[src/rtl/seq_detect_ctrl.sv]
// Programmable serial sequence detector with run control, saturating match counter
// and a sticky target-reached interrupt that holds the engine in DONE until acknowledged.
module seq_detect_ctrl #(
    parameter int MAX_LEN = 8,
    parameter int LEN_W   = 4,
    parameter int CNT_W   = 8
) (
    input  logic               clk,
    input  logic               rst,
    input  logic               cfg_we,
    input  logic [MAX_LEN-1:0] cfg_pattern,
    input  logic [LEN_W-1:0]   cfg_len,
    input  logic               cfg_overlap,
    input  logic [CNT_W-1:0]   cfg_target,
    input  logic               start,
    input  logic               stop,
    input  logic               X,
    input  logic               x_valid,
    input  logic               irq_ack,
    output logic               Y,
    output logic [CNT_W-1:0]   match_count,
    output logic               busy,
    output logic               irq,
    output logic [1:0]         state
);

    typedef enum logic [1:0] {
        S_IDLE  = 2'b00,
        S_ARMED = 2'b01,
        S_DONE  = 2'b10
    } state_t;

    localparam logic [LEN_W-1:0] LEN_MAX = LEN_W'(MAX_LEN);
    localparam logic [LEN_W-1:0] LEN_MIN = LEN_W'(2);
    localparam logic [CNT_W-1:0] CNT_MAX = '1;

    state_t             r_state;
    logic [MAX_LEN-1:0] r_pattern;
    logic [LEN_W-1:0]   r_len;
    logic               r_overlap;
    logic [CNT_W-1:0]   r_target;
    logic [MAX_LEN-1:0] r_hist;
    logic [LEN_W-1:0]   r_fill;
    logic [CNT_W-1:0]   r_count;
    logic               r_irq;

    logic [MAX_LEN:0]   w_window;
    logic [MAX_LEN:0]   w_mask;
    logic [LEN_W-1:0]   w_lenM1;
    logic [CNT_W-1:0]   w_countNext;
    logic [LEN_W-1:0]   w_fillNext;
    logic               w_cfgOk;
    logic               w_match;

    // The newest bit sits at window bit 0; the mask keeps only the low cfg_len bits.
    always_comb begin
        w_mask = '0;
        for (int i = 0; i <= MAX_LEN; i++) begin
            w_mask[i] = (LEN_W'(i) < r_len);
        end
        w_window    = {r_hist, X};
        w_lenM1     = r_len - LEN_W'(1);
        w_countNext = (r_count == CNT_MAX) ? r_count : r_count + CNT_W'(1);
        w_fillNext  = (r_fill == LEN_MAX) ? r_fill : r_fill + LEN_W'(1);
        w_cfgOk     = (cfg_len >= LEN_MIN) && (cfg_len <= LEN_MAX);
        w_match     = (r_state == S_ARMED) && x_valid && !stop &&
                      (r_fill >= w_lenM1) &&
                      ((w_window & w_mask) == ({1'b0, r_pattern} & w_mask));
    end

    always_ff @(posedge clk or negedge rst) begin
        if (!rst) begin
            r_state   <= S_IDLE;
            r_pattern <= '0;
            r_len     <= LEN_MAX;
            r_overlap <= 1'b1;
            r_target  <= '0;
            r_hist    <= '0;
            r_fill    <= '0;
            r_count   <= '0;
            r_irq     <= 1'b0;
        end else begin
            case (r_state)
                S_IDLE: begin
                    if (cfg_we && w_cfgOk) begin
                        r_pattern <= cfg_pattern;
                        r_len     <= cfg_len;
                        r_overlap <= cfg_overlap;
                        r_target  <= cfg_target;
                    end
                    if (start && !stop) begin
                        r_state <= S_ARMED;
                        r_hist  <= '0;
                        r_fill  <= '0;
                        r_count <= '0;
                    end
                end
                S_ARMED: begin
                    if (stop) begin
                        r_state <= S_IDLE;
                    end else if (x_valid) begin
                        r_hist <= w_window[MAX_LEN-1:0];
                        if (w_match) begin
                            r_count <= w_countNext;
                            r_fill  <= r_overlap ? w_fillNext : '0;
                            if ((r_target != '0) && (w_countNext == r_target)) begin
                                r_state <= S_DONE;
                                r_irq   <= 1'b1;
                            end
                        end else begin
                            r_fill <= w_fillNext;
                        end
                    end
                end
                S_DONE: begin
                    if (irq_ack || stop) begin
                        r_state <= S_IDLE;
                        r_irq   <= 1'b0;
                    end
                end
                default: r_state <= S_IDLE;
            endcase
        end
    end

    assign Y           = w_match;
    assign match_count = r_count;
    assign busy        = (r_state != S_IDLE);
    assign irq         = r_irq;
    assign state       = r_state;

endmodule

[config.mk]
export PLATFORM = asap7
export DESIGN_NAME = seq_detect_ctrl
export DESIGN_NICKNAME = d
export VERILOG_FILES = /design/src/rtl/seq_detect_ctrl.sv
export SDC_FILE = /design/constraint.sdc
export NUM_CORES = 1
export LEC_CHECK = 0
export CAP_MARGIN = 0
export CORE_UTILIZATION = 60
export CORNER = TC
export DETAILED_ROUTE_END_ITERATION = 8
export DONT_BUFFER_PORTS = 1
export PLACE_DENSITY_LB_ADDON = 0.2
export SLEW_MARGIN = 20
export SYNTH_ARGS = -nofsm -noshare
export SYNTH_HDL_FRONTEND = slang
export SYNTH_SLANG_ARGS = --single-unit
[constraint.sdc]
# times in ps, capacitances in fF
create_clock -name clk -period 775 [get_ports clk]
set_clock_uncertainty 5 [all_clocks]
set_input_delay 116.25 -clock clk [delete_from_list [all_inputs] [get_ports clk]]
set_output_delay 116.25 -clock clk [all_outputs]
set_load 10 [all_outputs]
### Yosys cells after proc, flatten, opt, wreduce, memory -nomap -nowiden

Index checks and enable logic that the tools add are counted.

| cells by class | value |
|---|---|
| add/subtract/negate cells | 3 |
| $lt $le $gt $ge | 12 |
| equality and inequality tests | 15 |
| muxes and demuxes | 29 |
| bitwise gates (word level) | 2 |
| reductions and logical operators | 20 |

Operators by type and width:

| cell | number |
|---|---|
| 8-bit two-way mux | 7 |
| 8-bit case mux with 2 select lines | 2 |
| 4-bit two-way mux | 6 |
| 3-bit by 4-bit less-than comparator with 1-bit output (first input constant) | 4 |
| 2-bit two-way mux | 6 |
| 2-bit inequality test (second input constant) | 5 |
| 5-bit AND reduction | 2 |
| 8-bit by 9-bit bitwise AND with 9-bit output | 1 |
| 9-bit bitwise AND | 1 |
| 9-bit == test | 1 |
| 8-bit by 1-bit adder with 8-bit output (second input constant) | 1 |
| 8-bit == test | 1 |
| 8-bit == test (second input constant) | 1 |
| 1-bit logical AND | 8 |
| 1-bit by 4-bit less-than comparator with 1-bit output (first input constant) | 2 |
| 2-bit by 4-bit less-than comparator with 1-bit output (first input constant) | 2 |
| 4-bit case mux with 2 select lines | 1 |
| 8-bit nonzero test | 1 |
| 3-bit inequality test (second input constant) | 2 |
| 2-bit case mux with 3 select lines | 1 |
| 6-bit AND reduction | 1 |
| 2-bit nonzero test | 3 |
| 1-bit two-way mux | 5 |
| 4-bit by 1-bit adder with 4-bit output (second input constant) | 1 |
| other kinds (16) | 16 |

| storage, ports and cells | value |
|---|---|
| register bits | 44 |
| bits of input ports | 29 |
| output and inout bits | 13 |
| word-level logic and storage cells | 90 |

### Longest topological paths before layout

Gate-level depths: netlist of the first run.

| depth | value |
|---|---|
| depth in word-level cells | 9 |
| gate-level depth with buffers | 9 |

### Least setup slack after synthesis of the first run

OpenSTA, ideal clock, no wires.

| path | value |
|---|---|
| path type | flip-flop to output port |
| start point | register r_state[0] (netlist: state[0]) |
| end point | output Y |
| arrival | 294.7 ps |
| data required time | 653.8 ps |
| slack | 359.0 ps |
| stages on the path, launching flop included | 7 |
| buffers on the path | 0 |
| cell sequence | DFFASRHQNx1 > INVx1 > AND4x1 > AND5x1 > NAND2x1 > OR2x2 > INVx2 |

| on the way | value |
|---|---|
| longest elaborated chain between the ends | 5 |

Ends and longest elaborated chain:

| element | RTL line | text |
|---|---|---|
| from (decl) | 37 | `state_t r_state;` |
| from (signal assigned) | 73 | `r_state <= S_IDLE;` |
| from (signal assigned) | 92 | `r_state <= S_ARMED;` |
| from (signal assigned) | 100 | `r_state <= S_IDLE;` |
| 2-bit by 1-bit == test with 1-bit output | 66 | `w_match = (r_state == S_ARMED) && x_valid && !stop &&` |
| 1-bit logical AND (3 in a row) | 66 |  |
| 1-bit logical AND | 67 | `(r_fill >= w_lenM1) &&` |
| to (decl) | 20 | `output logic Y,` |

Every way passes these cells.

### Worst setup path after layout of the first run

Ends and elaborated chain as after synthesis.

==> results by group, run 1 <==
Layout
  • Filler instances: 368
  • Area delta synth->final: 7.62%
  • Net count reported at finish: 346
  • Sequential cell area: 16.7 sq um
  • Area occupied by multi-input gates: 20.3 sq um
  • Diodes inserted: 0
  • Proportion of layout cells with a drive suffix above 1: 0.243

Setup path
  • Nature of the critical path endpoint: output pin
  • CP cell instances: INVx1 > AND4x1 > AND5x1 > NAND2x1 > OR2x2 > INVx2
  • CP max FO: 9
  • Slowest cell on the critical path: DFFASRHQNx1_ASAP7_75t_R
  • Number of buffer and inverter instances along the worst setup path: 2
  • CP top delay family: simple AND/OR/NAND/NOR gates
  • Maximum cell stage delay along the critical path: 78 ps
  • Timing startpoint of the critical path: state[0]$_DFFE_PN0P_
  • Critical path arrival: 380 ps
  • Cell depth of the worst flop-to-flop path: 6
  • Setup Crit Path Kind: reg -> out
  • Worst R2R Setup Slack: 334 ps
  • Critical path required time: 654 ps
  • Kind of start point of the critical path: flop
  • Worst r2r src: state[0]$_DFFE_PN0P_
  • R2r endpoint: match_count[6]$_DFFE_PN0P_

Die
  • Initial cell density of the core: 0.626
  • Standard-cell rows: 29
  • Core outline area: 63.0 sq um
  • Boundary Pins: 42
  • Die span in x: 10.1 microns
  • Die area: 102 sq um
  • Height of the die: 10.1 microns

STA
  • Number of hold-slack violations in the final timing report: 0
  • Worst slew margin relative to its limit: 0.545
  • Min Tclk post-route: 501 ps
  • RSZ-0062 raised after global routing: no
  • Worst hold slack across all endpoints: 24.3 ps
  • Final Max Slew Viols: 0
  • Slew of the pin with the lowest slew margin: 146 ps
  • Period utilization: 0.647
  • Setup_tns: 0 ps
  • Final setup vio count: 0
  • F_max: 1990 MHz

Clock network
  • Reg clk slew, reported paths: 40 ps
  • Buffer cell driving the clock tree root: BUFx2_ASAP7_75t_R
  • Number of buffers added by the clock tree synthesis step: 5
  • Clock tree sinks: 44
  • TritonCTS clock tree: built
  • Quantity of hold-fixing buffers added after cts: 0
  • Resize count post-CTS: 0
  • Clock latency on the worst-skew pair: 55 ps
  • H-tree level count: 2
  • Setup Fix Bufs, Post-CTS: 0
  • Buffer levels on the longest clock path: 2

Logic synthesis
  • Area fraction of the dominant cell type after synthesis: 0.423
  • Synthesized instance count: 282
  • Sequential-to-total area share from yosys stat: 0.423
  • Post-synth cell types: 29
  • Flops & latches, synth: 44
  • Synth warnings: 1
  • Library cell with the largest summed area after synthesis: DFFASRHQNx1_ASAP7_75t_R
  • Area of the mapped netlist: 39.4 sq um
  • Mean Syn Cell Area: 0.140 sq um
  • Ranking of synthesized cells by area: DFFASRHQNx1_ASAP7_75t_R (42%), OA21x2_ASAP7_75t_R (8.0%), AO21x1_ASAP7_75t_R (5.5%)

GRT
  • Overflow left after global routing: 0
  • Total routing resource utilization after global routing: 0.0889
  • Pin count of the biggest net entering global routing: 45
  • Vias in the first global route: 2392
  • First-pass GRT wire length: 1.15 mm

Outcome
  • Run status: complete, no violations

Placement
  • Final RePlAce weighted congestion: 0.580
  • Final HPWL DP: 553 microns
  • Port Buf Inserts: 0

Run
  • Max-capacitance violation count: 0

Routing
  • Count of TritonRoute iterations in the first routing pass: 3
  • Routed wire length per instance: 1.93 microns
  • DRC viols: 0
  • Routed WL: 724 microns
  • Via-to-Cell Ratio: 7.13
  • Number of nets with antenna violations after routing: 0
  • Number of violations reported at the end of detailed-routing iteration 0: 62
  • Via total after detailed routing: 2672

Power and ir drop
  • Peak VDD IR: 1.06 mV
  • Pwr per Cell Area: 4120 nW/um^2
  • Static Leakage: 28.3 nW

Hold path
  • HP Class: in -> async
-- power by group --
part	switching, mW	total (mW)	internal (mW)
Combinational	0.0247	0.0583	0.0335
Clock	0.0214	0.0341	0.0126
Sequential	0.0167	0.0823	0.0656
-- cell families (layout without fill, tap and decap cells) --
| family | after synthesis | after routing | synth area share |
|---|---|---|---|
| AO/OA/AOI/OAI | 90 | 90 | 0.242 |
| AND/OR/NAND/NOR | 89 | 89 | 0.207 |
| flip-flops | 44 | 44 | 0.423 |
| buffers and inverters | 42 | 34 | 0.0625 |
| XOR/XNOR | 15 | 15 | 0.0610 |
| adder cells (fa/ha/maj) | 1 | 1 | 0.00333 |
| other | 1 | 44 | 0.00111 |
-- flip-flops by register name, indices dropped and copies added (netlist names) --
name / cells
irq: 1
match_count: 8
r_fill: 4
r_hist: 8
r_len: 4
r_overlap: 1
r_pattern: 8
r_target: 8
state: 2
-- cell usage in the layout (no fill, tap or decap), drive strengths merged, types with 10 or more instances in the layout --
cell type / count
DFFASRHQN: 44
TIEHI: 44
OA21: 31
INV: 27
AO21: 26
NAND2: 22
OR3: 22
OAI21: 15
XNOR2: 10
-- per-stage QoR --
step	util	instance area (sq um)	std cells	power (mW)	worst slack, ps
global placement	0.663	41.8	368	0.141	346
detailed placement	0.663	41.8	368	0.142	342
global route	0.674	42.4	375	0.180	261
CTS	0.674	42.4	375	0.175	273
finish	0.674	42.4	375	0.175	274
floorplan	-	41.3	325	0.139	359
-- area by class of cell --
| type | instances | area share |
|---|---|---|
| sequential | 44 | 0.393 |
| multi-input combinational | 195 | 0.477 |
| tie | 44 | 0.0453 |
| clock inverter | 1 | 0.00206 |
| timing repair buffer | 1 | 0.00206 |
| tap | 58 | 0.0398 |
| inverter | 26 | 0.0271 |
| clock buffer | 6 | 0.0134 |
-- worst max path at each step --
stage | endpoint | slack (ps) | cells after the start
2_1_floorplan | Y | 359 | 6
3_3_place_gp | Y | 346 | 6
3_5_place_dp | Y | 342 | 6
4_1_cts | Y | 273 | 6
5_1_grt | Y | 261 | 6
6_report | Y | 274 | 6
-- worst reg2reg max path: cells and delay by family, from the launching register on --
kind / cells / stage delay (ps)
DFF: 1 / 78
buffers and inverters: 1 / 71
AOI/OAI and AO/OA: 2 / 72
and+or+nand+nor: 3 / 200
-- cells in the mapped netlist (all sizes together) --
| library cell | instances |
|---|---|
| DFFASRHQN | 44 |
| NOR2 | 6 |
| INV | 26 |
| NAND2 | 22 |
| AND5 | 2 |
| XNOR2 | 10 |
| OA21 | 31 |
| NOR3 | 1 |
| AOI21 | 4 |
| OR2 | 5 |
| OA211 | 7 |
| XOR2 | 5 |
| MAJ | 1 |
| OR3 | 22 |
| TIEHI | 1 |
| OAI21 | 15 |
| OA222 | 1 |
| AOI22 | 3 |
| OR4 | 9 |
| OA22 | 2 |
| AO221 | 1 |
| AND3 | 8 |
| BUF | 16 |
| AO21 | 26 |
| AND4 | 9 |
| AND2 | 5 |
-- per-layer routing --
metal  up-vias  global-route usage  wire length, microns
M1        1008                   -                     -
M2        1463               0.203                   252
M3         179               0.172                   349
M4          22              0.0361                    97
M5           0              0.0254                    26
M6           0                   0                     0
M7           -                   0                     0
No activity file was read; power rests on OpenSTA's default activity.
==> inputs of run 2 (changes only) <==
--- a/config.mk
+++ b/config.mk
@@ -6,7 +6,7 @@
 export NUM_CORES = 1
 export LEC_CHECK = 0
 export CAP_MARGIN = 0
-export CORE_UTILIZATION = 60
+export CORE_UTILIZATION = 57
 export CORNER = TC
 export DETAILED_ROUTE_END_ITERATION = 8
 export DONT_BUFFER_PORTS = 1
==> constraint.sdc (replaced) <==
# times in ps, capacitances in fF
create_clock -name clk -period 460 [get_ports clk]
set_clock_uncertainty 5 [all_clocks]
set_input_delay 69 -clock clk [delete_from_list [all_inputs] [get_ports clk]]
set_output_delay 69 -clock clk [all_outputs]
set_load 10 [all_outputs]
==> run 2 against run 1 <==
Compared with the run above:
- final area rose by 5.5%
- clock power rose by 75%
- critical endpoint unchanged
- flip-flop and latch count did not move
- core utilization fell by 0.48 points
- highest routed layer unchanged
==> results by group, run 2 (same netlist as run 1, synthesis figures left out) <==
Routing
  • Via-to-Cell Ratio: 6.88
  • Via total after detailed routing: 2802
  • Routed wire length per instance: 1.91 microns
  • Number of violations reported at the end of detailed-routing iteration 0: 62
  • DRC viols: 0
  • Count of TritonRoute iterations in the first routing pass: 4
  • Routed WL: 776 microns
  • Number of nets with antenna violations after routing: 0

Die
  • Core outline area: 66.9 sq um
  • Die span in x: 10.3 microns
  • Standard-cell rows: 30
  • Boundary Pins: 42
  • Initial cell density of the core: 0.589
  • Height of the die: 10.3 microns
  • Die area: 106 sq um

Setup path
  • Critical path arrival: 371 ps
  • Nature of the critical path endpoint: output pin
  • Crit path capture: Y
  • Worst R2R Setup Slack: 68 ps
  • CP cell instances: OA211x2 > OA222x2 > AND4x1 > NAND2x1 > OR2x2 > INVx2
  • Slowest cell on the critical path: DFFASRHQNx1_ASAP7_75t_R
  • Worst r2r src: r_len[3]$_DFFE_PN1P_
  • Cell depth of the worst flop-to-flop path: 8
  • Kind of start point of the critical path: flop
  • Maximum cell stage delay along the critical path: 111 ps
  • CP max FO: 14
  • Critical path required time: 386 ps
  • Setup Crit Path Kind: reg -> out
  • Timing startpoint of the critical path: r_len[3]$_DFFE_PN1P_
  • R2r endpoint: match_count[6]$_DFFE_PN0P_

Clock network
  • Clock tree sinks: 44
  • Buffer levels on the longest clock path: 2
  • H-tree level count: 2
  • TritonCTS clock tree: built
  • Setup Fix Bufs, Post-CTS: 0
  • Clock latency on the worst-skew pair: 59 ps
  • Reg clk slew, reported paths: 48 ps
  • Buffer cell driving the clock tree root: BUFx2_ASAP7_75t_R
  • Number of buffers added by the clock tree synthesis step: 5

Power and ir drop
  • Proportion of total power due to net switching: 0.388
  • Pwr per Cell Area: 6800 nW/um^2
  • Switching component of the power: 0.118 mW
  • Combinational fraction of design power: 0.348
  • Internal power of the cells: 0.186 mW
  • Peak VDD IR: 1.78 mV
  • Share of total power in sequential cells: 0.456
  • Static Leakage: 31.0 nW
  • Clock network fraction of total power: 0.196
  • Total Power Consumption: 0.304 mW

Placement
  • Number of instances in the placed design: 377
  • Final HPWL DP: 569 microns
  • Port Buf Inserts: 0
  • Final RePlAce weighted congestion: 0.624

Layout
  • Filler instances: 358
  • Proportion of layout cells with a drive suffix above 1: 0.308
  • Area occupied by multi-input gates: 20.3 sq um
  • Net count reported at finish: 375
  • Diodes inserted: 0
  • Leading cell types in the layout, fill and taps excluded: DFFASRHQNx1_ASAP7_75t_R (44), TIEHIx1_ASAP7_75t_R (44), OA21x2_ASAP7_75t_R (31), BUFx2_ASAP7_75t_R (27)
  • Final Core Density: 0.669
  • Final instance count without filler cells: 407
  • Sequential cell area: 16.7 sq um
  • Area delta synth->final: 13.5%

STA
  • Worst slew margin relative to its limit: 0.387
  • F_max: 2250 MHz
  • RSZ-0062 raised after global routing: no
  • Worst hold slack across all endpoints: 3.44 ps
  • Final Max Slew Viols: 0
  • Period utilization: 0.967
  • Final setup vio count: 0
  • Setup_tns: 0 ps
  • Number of hold-slack violations in the final timing report: 0
  • Slew of the pin with the lowest slew margin: 196 ps
  • Min Tclk post-route: 445 ps

GRT
  • First-pass GRT wire length: 1.21 mm
  • Overflow left after global routing: 0
  • Pin count of the biggest net entering global routing: 45
  • Vias in the first global route: 2545
  • Total routing resource utilization after global routing: 0.0869

Hold path
  • HP Class: in -> reg

Outcome
  • Run status: complete, no violations

Run
  • Max-capacitance violation count: 0
run 2: through the flow:
step	instance area, sq um	worst slack, ps
final	44.8	15.2
after global routing	44.8	2.63
after CTS	44.2	16.0
after detailed placement	42.5	77.3
after global placement	42.5	81.2
after floorplan	41.3	80.7
run 2: layer usage:
metal	routed length, microns	share of wire	up-vias	track usage
M1	-	-	1067	-
M2	295	0.38	1545	0.198
M3	378	0.49	164	0.166
M4	73	0.094	26	0.0326
M5	29	0.037	0	0.0288
M6	0	0	0	0
M7	0	0	-	0
run 2: area by class of cell:
type                    count  share of cell area
multi-input cells         195               0.452
flip-flops and latches     44               0.373
repair buffers             30              0.0515
tie cells                  44              0.0430
well taps                  60              0.0391
inverters                  26              0.0257
clock buffers               5             0.00814
clock inverters             3             0.00749
run 2: timing repair:
item	in CTS	in global routing
endpoints found under the setup margin	0	0
hold buffers	14	8
hold endpoints to repair	57	8
resized for setup	0	0
run 2: how the worst min path moves through the flow:
stage | from | endpoint | slack, ps | cells after the start
after floorplan | rst | r_len[3]$_DFFE_PN1P_ | 37 | 0
after CTS | cfg_pattern[5] | r_pattern[5]$_DFFE_PN0P_ | 0.3 | 1
after global placement | rst | r_overlap$_DFFE_PN1P_ | 44 | 0
final | stop | state[1]$_DFFE_PN0P_ | 3 | 2
after global routing | stop | state[1]$_DFFE_PN0P_ | 0.3 | 2
after detailed placement | rst | r_len[3]$_DFFE_PN1P_ | 42 | 0
run 2: critical path: cells and delay by family (launching register included):
family,cells,cell delay (ps)
flops,1,111
buf+inv,1,34
compound gates,2,96
simple gates,3,67
run 2: power by group through the flow:
| stage | logic, mW | clock network (mW) | registers (mW) |
|---|---|---|---|
| 4_1_cts | 0.105 | 0.0601 | 0.138 |
| 3_3_place_gp | 0.0989 | 0 | 0.141 |
| 5_1_grt | 0.110 | 0.0634 | 0.140 |
| 6_report | 0.106 | 0.0597 | 0.139 |
| 3_5_place_dp | 0.100 | 0 | 0.142 |
| 2_1_floorplan | 0.104 | 0 | 0.130 |
==> inputs of run 3 (changes only) <==
--- a/config.mk
+++ b/config.mk
@@ -5,13 +5,15 @@
 export SDC_FILE = /design/constraint.sdc
 export NUM_CORES = 1
 export LEC_CHECK = 0
+export BUFFER_PORTS_ARGS = -buffer_cell BUFx4_ASAP7_75t_R
 export CAP_MARGIN = 0
-export CORE_UTILIZATION = 57
+export CORE_UTILIZATION = 52
 export CORNER = TC
 export DETAILED_ROUTE_END_ITERATION = 8
-export DONT_BUFFER_PORTS = 1
 export PLACE_DENSITY_LB_ADDON = 0.2
+export RECOVER_POWER = 50
 export SLEW_MARGIN = 20
 export SYNTH_ARGS = -nofsm -noshare
 export SYNTH_HDL_FRONTEND = slang
 export SYNTH_SLANG_ARGS = --single-unit
+export TNS_END_PERCENT = 1
==> run 3 against run 2 <==
Compared with the run above:
- fmax shrank 1.1%
- sequential power shrank 3%
- via count grew 2.4%
- cell count grew 5.4%
- first-iteration DRC count grew 13%
- core utilization shrank 1.4 points
- critical path depth grew 1
- largest cell class unchanged
- routed wire length shrank 2.7%
- count of clock-buffer cells in the layout grew 1
==> results by group, run 3 (same netlist as run 1, synthesis figures left out) <==
Routing
  • Via-to-Cell Ratio: 6.69
  • Number of violations reported at the end of detailed-routing iteration 0: 70
  • Post-route M2 wirelength: 271 microns
  • M4 wire len: 82 microns
  • Via total after detailed routing: 2870
  • Routed WL: 755 microns
  • Amount of wire on M3 after detailed routing: 381 microns
  • Number of nets with antenna violations after routing: 0
  • DRC viols: 0
  • Count of TritonRoute iterations in the first routing pass: 3
  • Routed wire length per instance: 1.76 microns

Outcome
  • Run status: complete, no violations

Setup path
  • Maximum cell stage delay along the critical path: 87 ps
  • Kind of start point of the critical path: flop
  • CP cell instances: AND3x2 > XNOR2x2 > OA21x2 > OA211x2 > OR2x2 > INVx2 > BUFx4f
  • Setup Crit Path Kind: reg -> out
  • CP top delay family: flip-flops
  • Number of buffer and inverter instances along the worst setup path: 2
  • Critical path arrival: 376 ps
  • CP max FO: 9
  • Critical path required time: 386 ps
  • Nature of the critical path endpoint: output pin
  • Slowest cell on the critical path: DFFASRHQNx1_ASAP7_75t_R

Layout
  • Leading cell types in the layout, fill and taps excluded: DFFASRHQNx1_ASAP7_75t_R (44), TIEHIx1_ASAP7_75t_R (44), BUFx4_ASAP7_75t_R (34), OA21x2_ASAP7_75t_R (31)
  • Final Core Density: 0.654
  • Proportion of layout cells with a drive suffix above 1: 0.349
  • Net count reported at finish: 395
  • Diodes inserted: 0
  • Final instance count without filler cells: 429
  • Area delta synth->final: 20.0%
  • Non-Filler Cell Area, Final: 47.3 sq um

Die
  • Die area: 115 sq um
  • Die span in x: 10.7 microns
  • Core outline area: 72.3 sq um
  • Initial cell density of the core: 0.545
  • Standard-cell rows: 31
  • Height of the die: 10.7 microns
  • Boundary Pins: 42

Clock network
  • Quantity of hold-fixing buffers added after cts: 0
  • H-tree level count: 2
  • Buffer cell driving the clock tree root: BUFx2_ASAP7_75t_R
  • Clock latency on the worst-skew pair: 56 ps
  • Clock tree sinks: 44
  • Buffer levels on the longest clock path: 2
  • Reg clk slew, reported paths: 43 ps
  • Number of buffers added by the clock tree synthesis step: 5
  • TritonCTS clock tree: built

Placement
  • Final HPWL DP: 568 microns
  • Final RePlAce weighted congestion: 0.612
  • Worst Setup Slack post-DPL: 65.2 ps
  • Port Buf Inserts: 41
  • Number of instances in the placed design: 415
  • Placed inst area: 46.3 sq um

Power and ir drop
  • Total Power Consumption: 0.310 mW
  • Clock network fraction of total power: 0.176
  • Proportion of total power due to net switching: 0.371
  • Combinational fraction of design power: 0.389
  • Switching component of the power: 0.115 mW
  • Pwr per Cell Area: 6540 nW/um^2
  • Peak VDD IR: 1.61 mV
  • Static Leakage: 34.9 nW
  • Internal power of the cells: 0.195 mW
  • Share of total power in sequential cells: 0.435

STA
  • Min Tclk post-route: 450 ps
  • Number of hold-slack violations in the final timing report: 0
  • Final worst slack: 10.4 ps
  • Worst hold slack across all endpoints: 28.2 ps
  • Final setup vio count: 0
  • Slew of the pin with the lowest slew margin: 194 ps
  • Worst slew margin relative to its limit: 0.395
  • Final Max Slew Viols: 0
  • Period utilization: 0.977
  • F_max: 2220 MHz
  • Setup_tns: 0 ps
  • RSZ-0062 raised after global routing: no

GRT
  • Total routing resource utilization after global routing: 0.0820
  • First-pass GRT wire length: 1.21 mm
  • Overflow left after global routing: 0
  • Vias in the first global route: 2665
  • Pin count of the biggest net entering global routing: 45

Hold path
  • HP Class: in -> reg

Run
  • Max-capacitance violation count: 0
run 3: cell count changes in the layout (fill, tap and decap cells not counted), sizes merged:
cell  change
BUF      +21
INV       -1
run 3: final cells by class:
class / instances / area, sq um
Clock inverter: 2 / 0.190
Clock buffer: 6 / 0.437
Timing Repair Buffer: 50 / 4.87
Tap cell: 62 / 1.81
Tie cell: 44 / 1.92
Fill cell: 421 / 25.0
Sequential cell: 44 / 16.7
Multi-Input combinational cell: 195 / 20.3
Inverter: 26 / 1.15
run 3: layer usage:
layer  GRT usage  share of wire
M2         0.185           0.36
M3         0.168           0.50
M4        0.0278           0.11
M5        0.0180          0.026
M6             0              0
M7             0              0
run 3: path summary, 6_finish.rpt:
check | from | end | slack (ps) | depth (start not counted)
setup / recovery | r_len[0]$_DFFE_PN0P_ | Y | 10 | 7
hold / removal | cfg_pattern[1] | r_pattern[1]$_DFFE_PN0P_ | 28 | 2
setup reg to reg | match_count[1]$_DFFE_PN0P_ | state[1]$_DFFE_PN0P_ | 76 | 7
hold reg to reg | irq$_DFFE_PN0P_ | irq$_DFFE_PN0P_ | 50 | 1
max in group asynchronous | rst | r_overlap$_DFFE_PN1P_ | 329 | 1
min in group asynchronous | rst | r_pattern[5]$_DFFE_PN0P_ | 38 | 1
run 3: timing repair:
action                                  in CTS  in global routing
endpoints found under the setup margin       1                  1
setup buffers                                4                  2
resized for setup                            0                  2
run 3: power by group through the flow:
stage,combinational [mW],clock [mW],sequential (mW)
after floorplan,0.104,0,0.130
after global placement,0.109,0,0.141
after detailed placement,0.110,0,0.141
after CTS,0.118,0.0554,0.135
after global routing,0.125,0.0581,0.136
final,0.120,0.0546,0.135
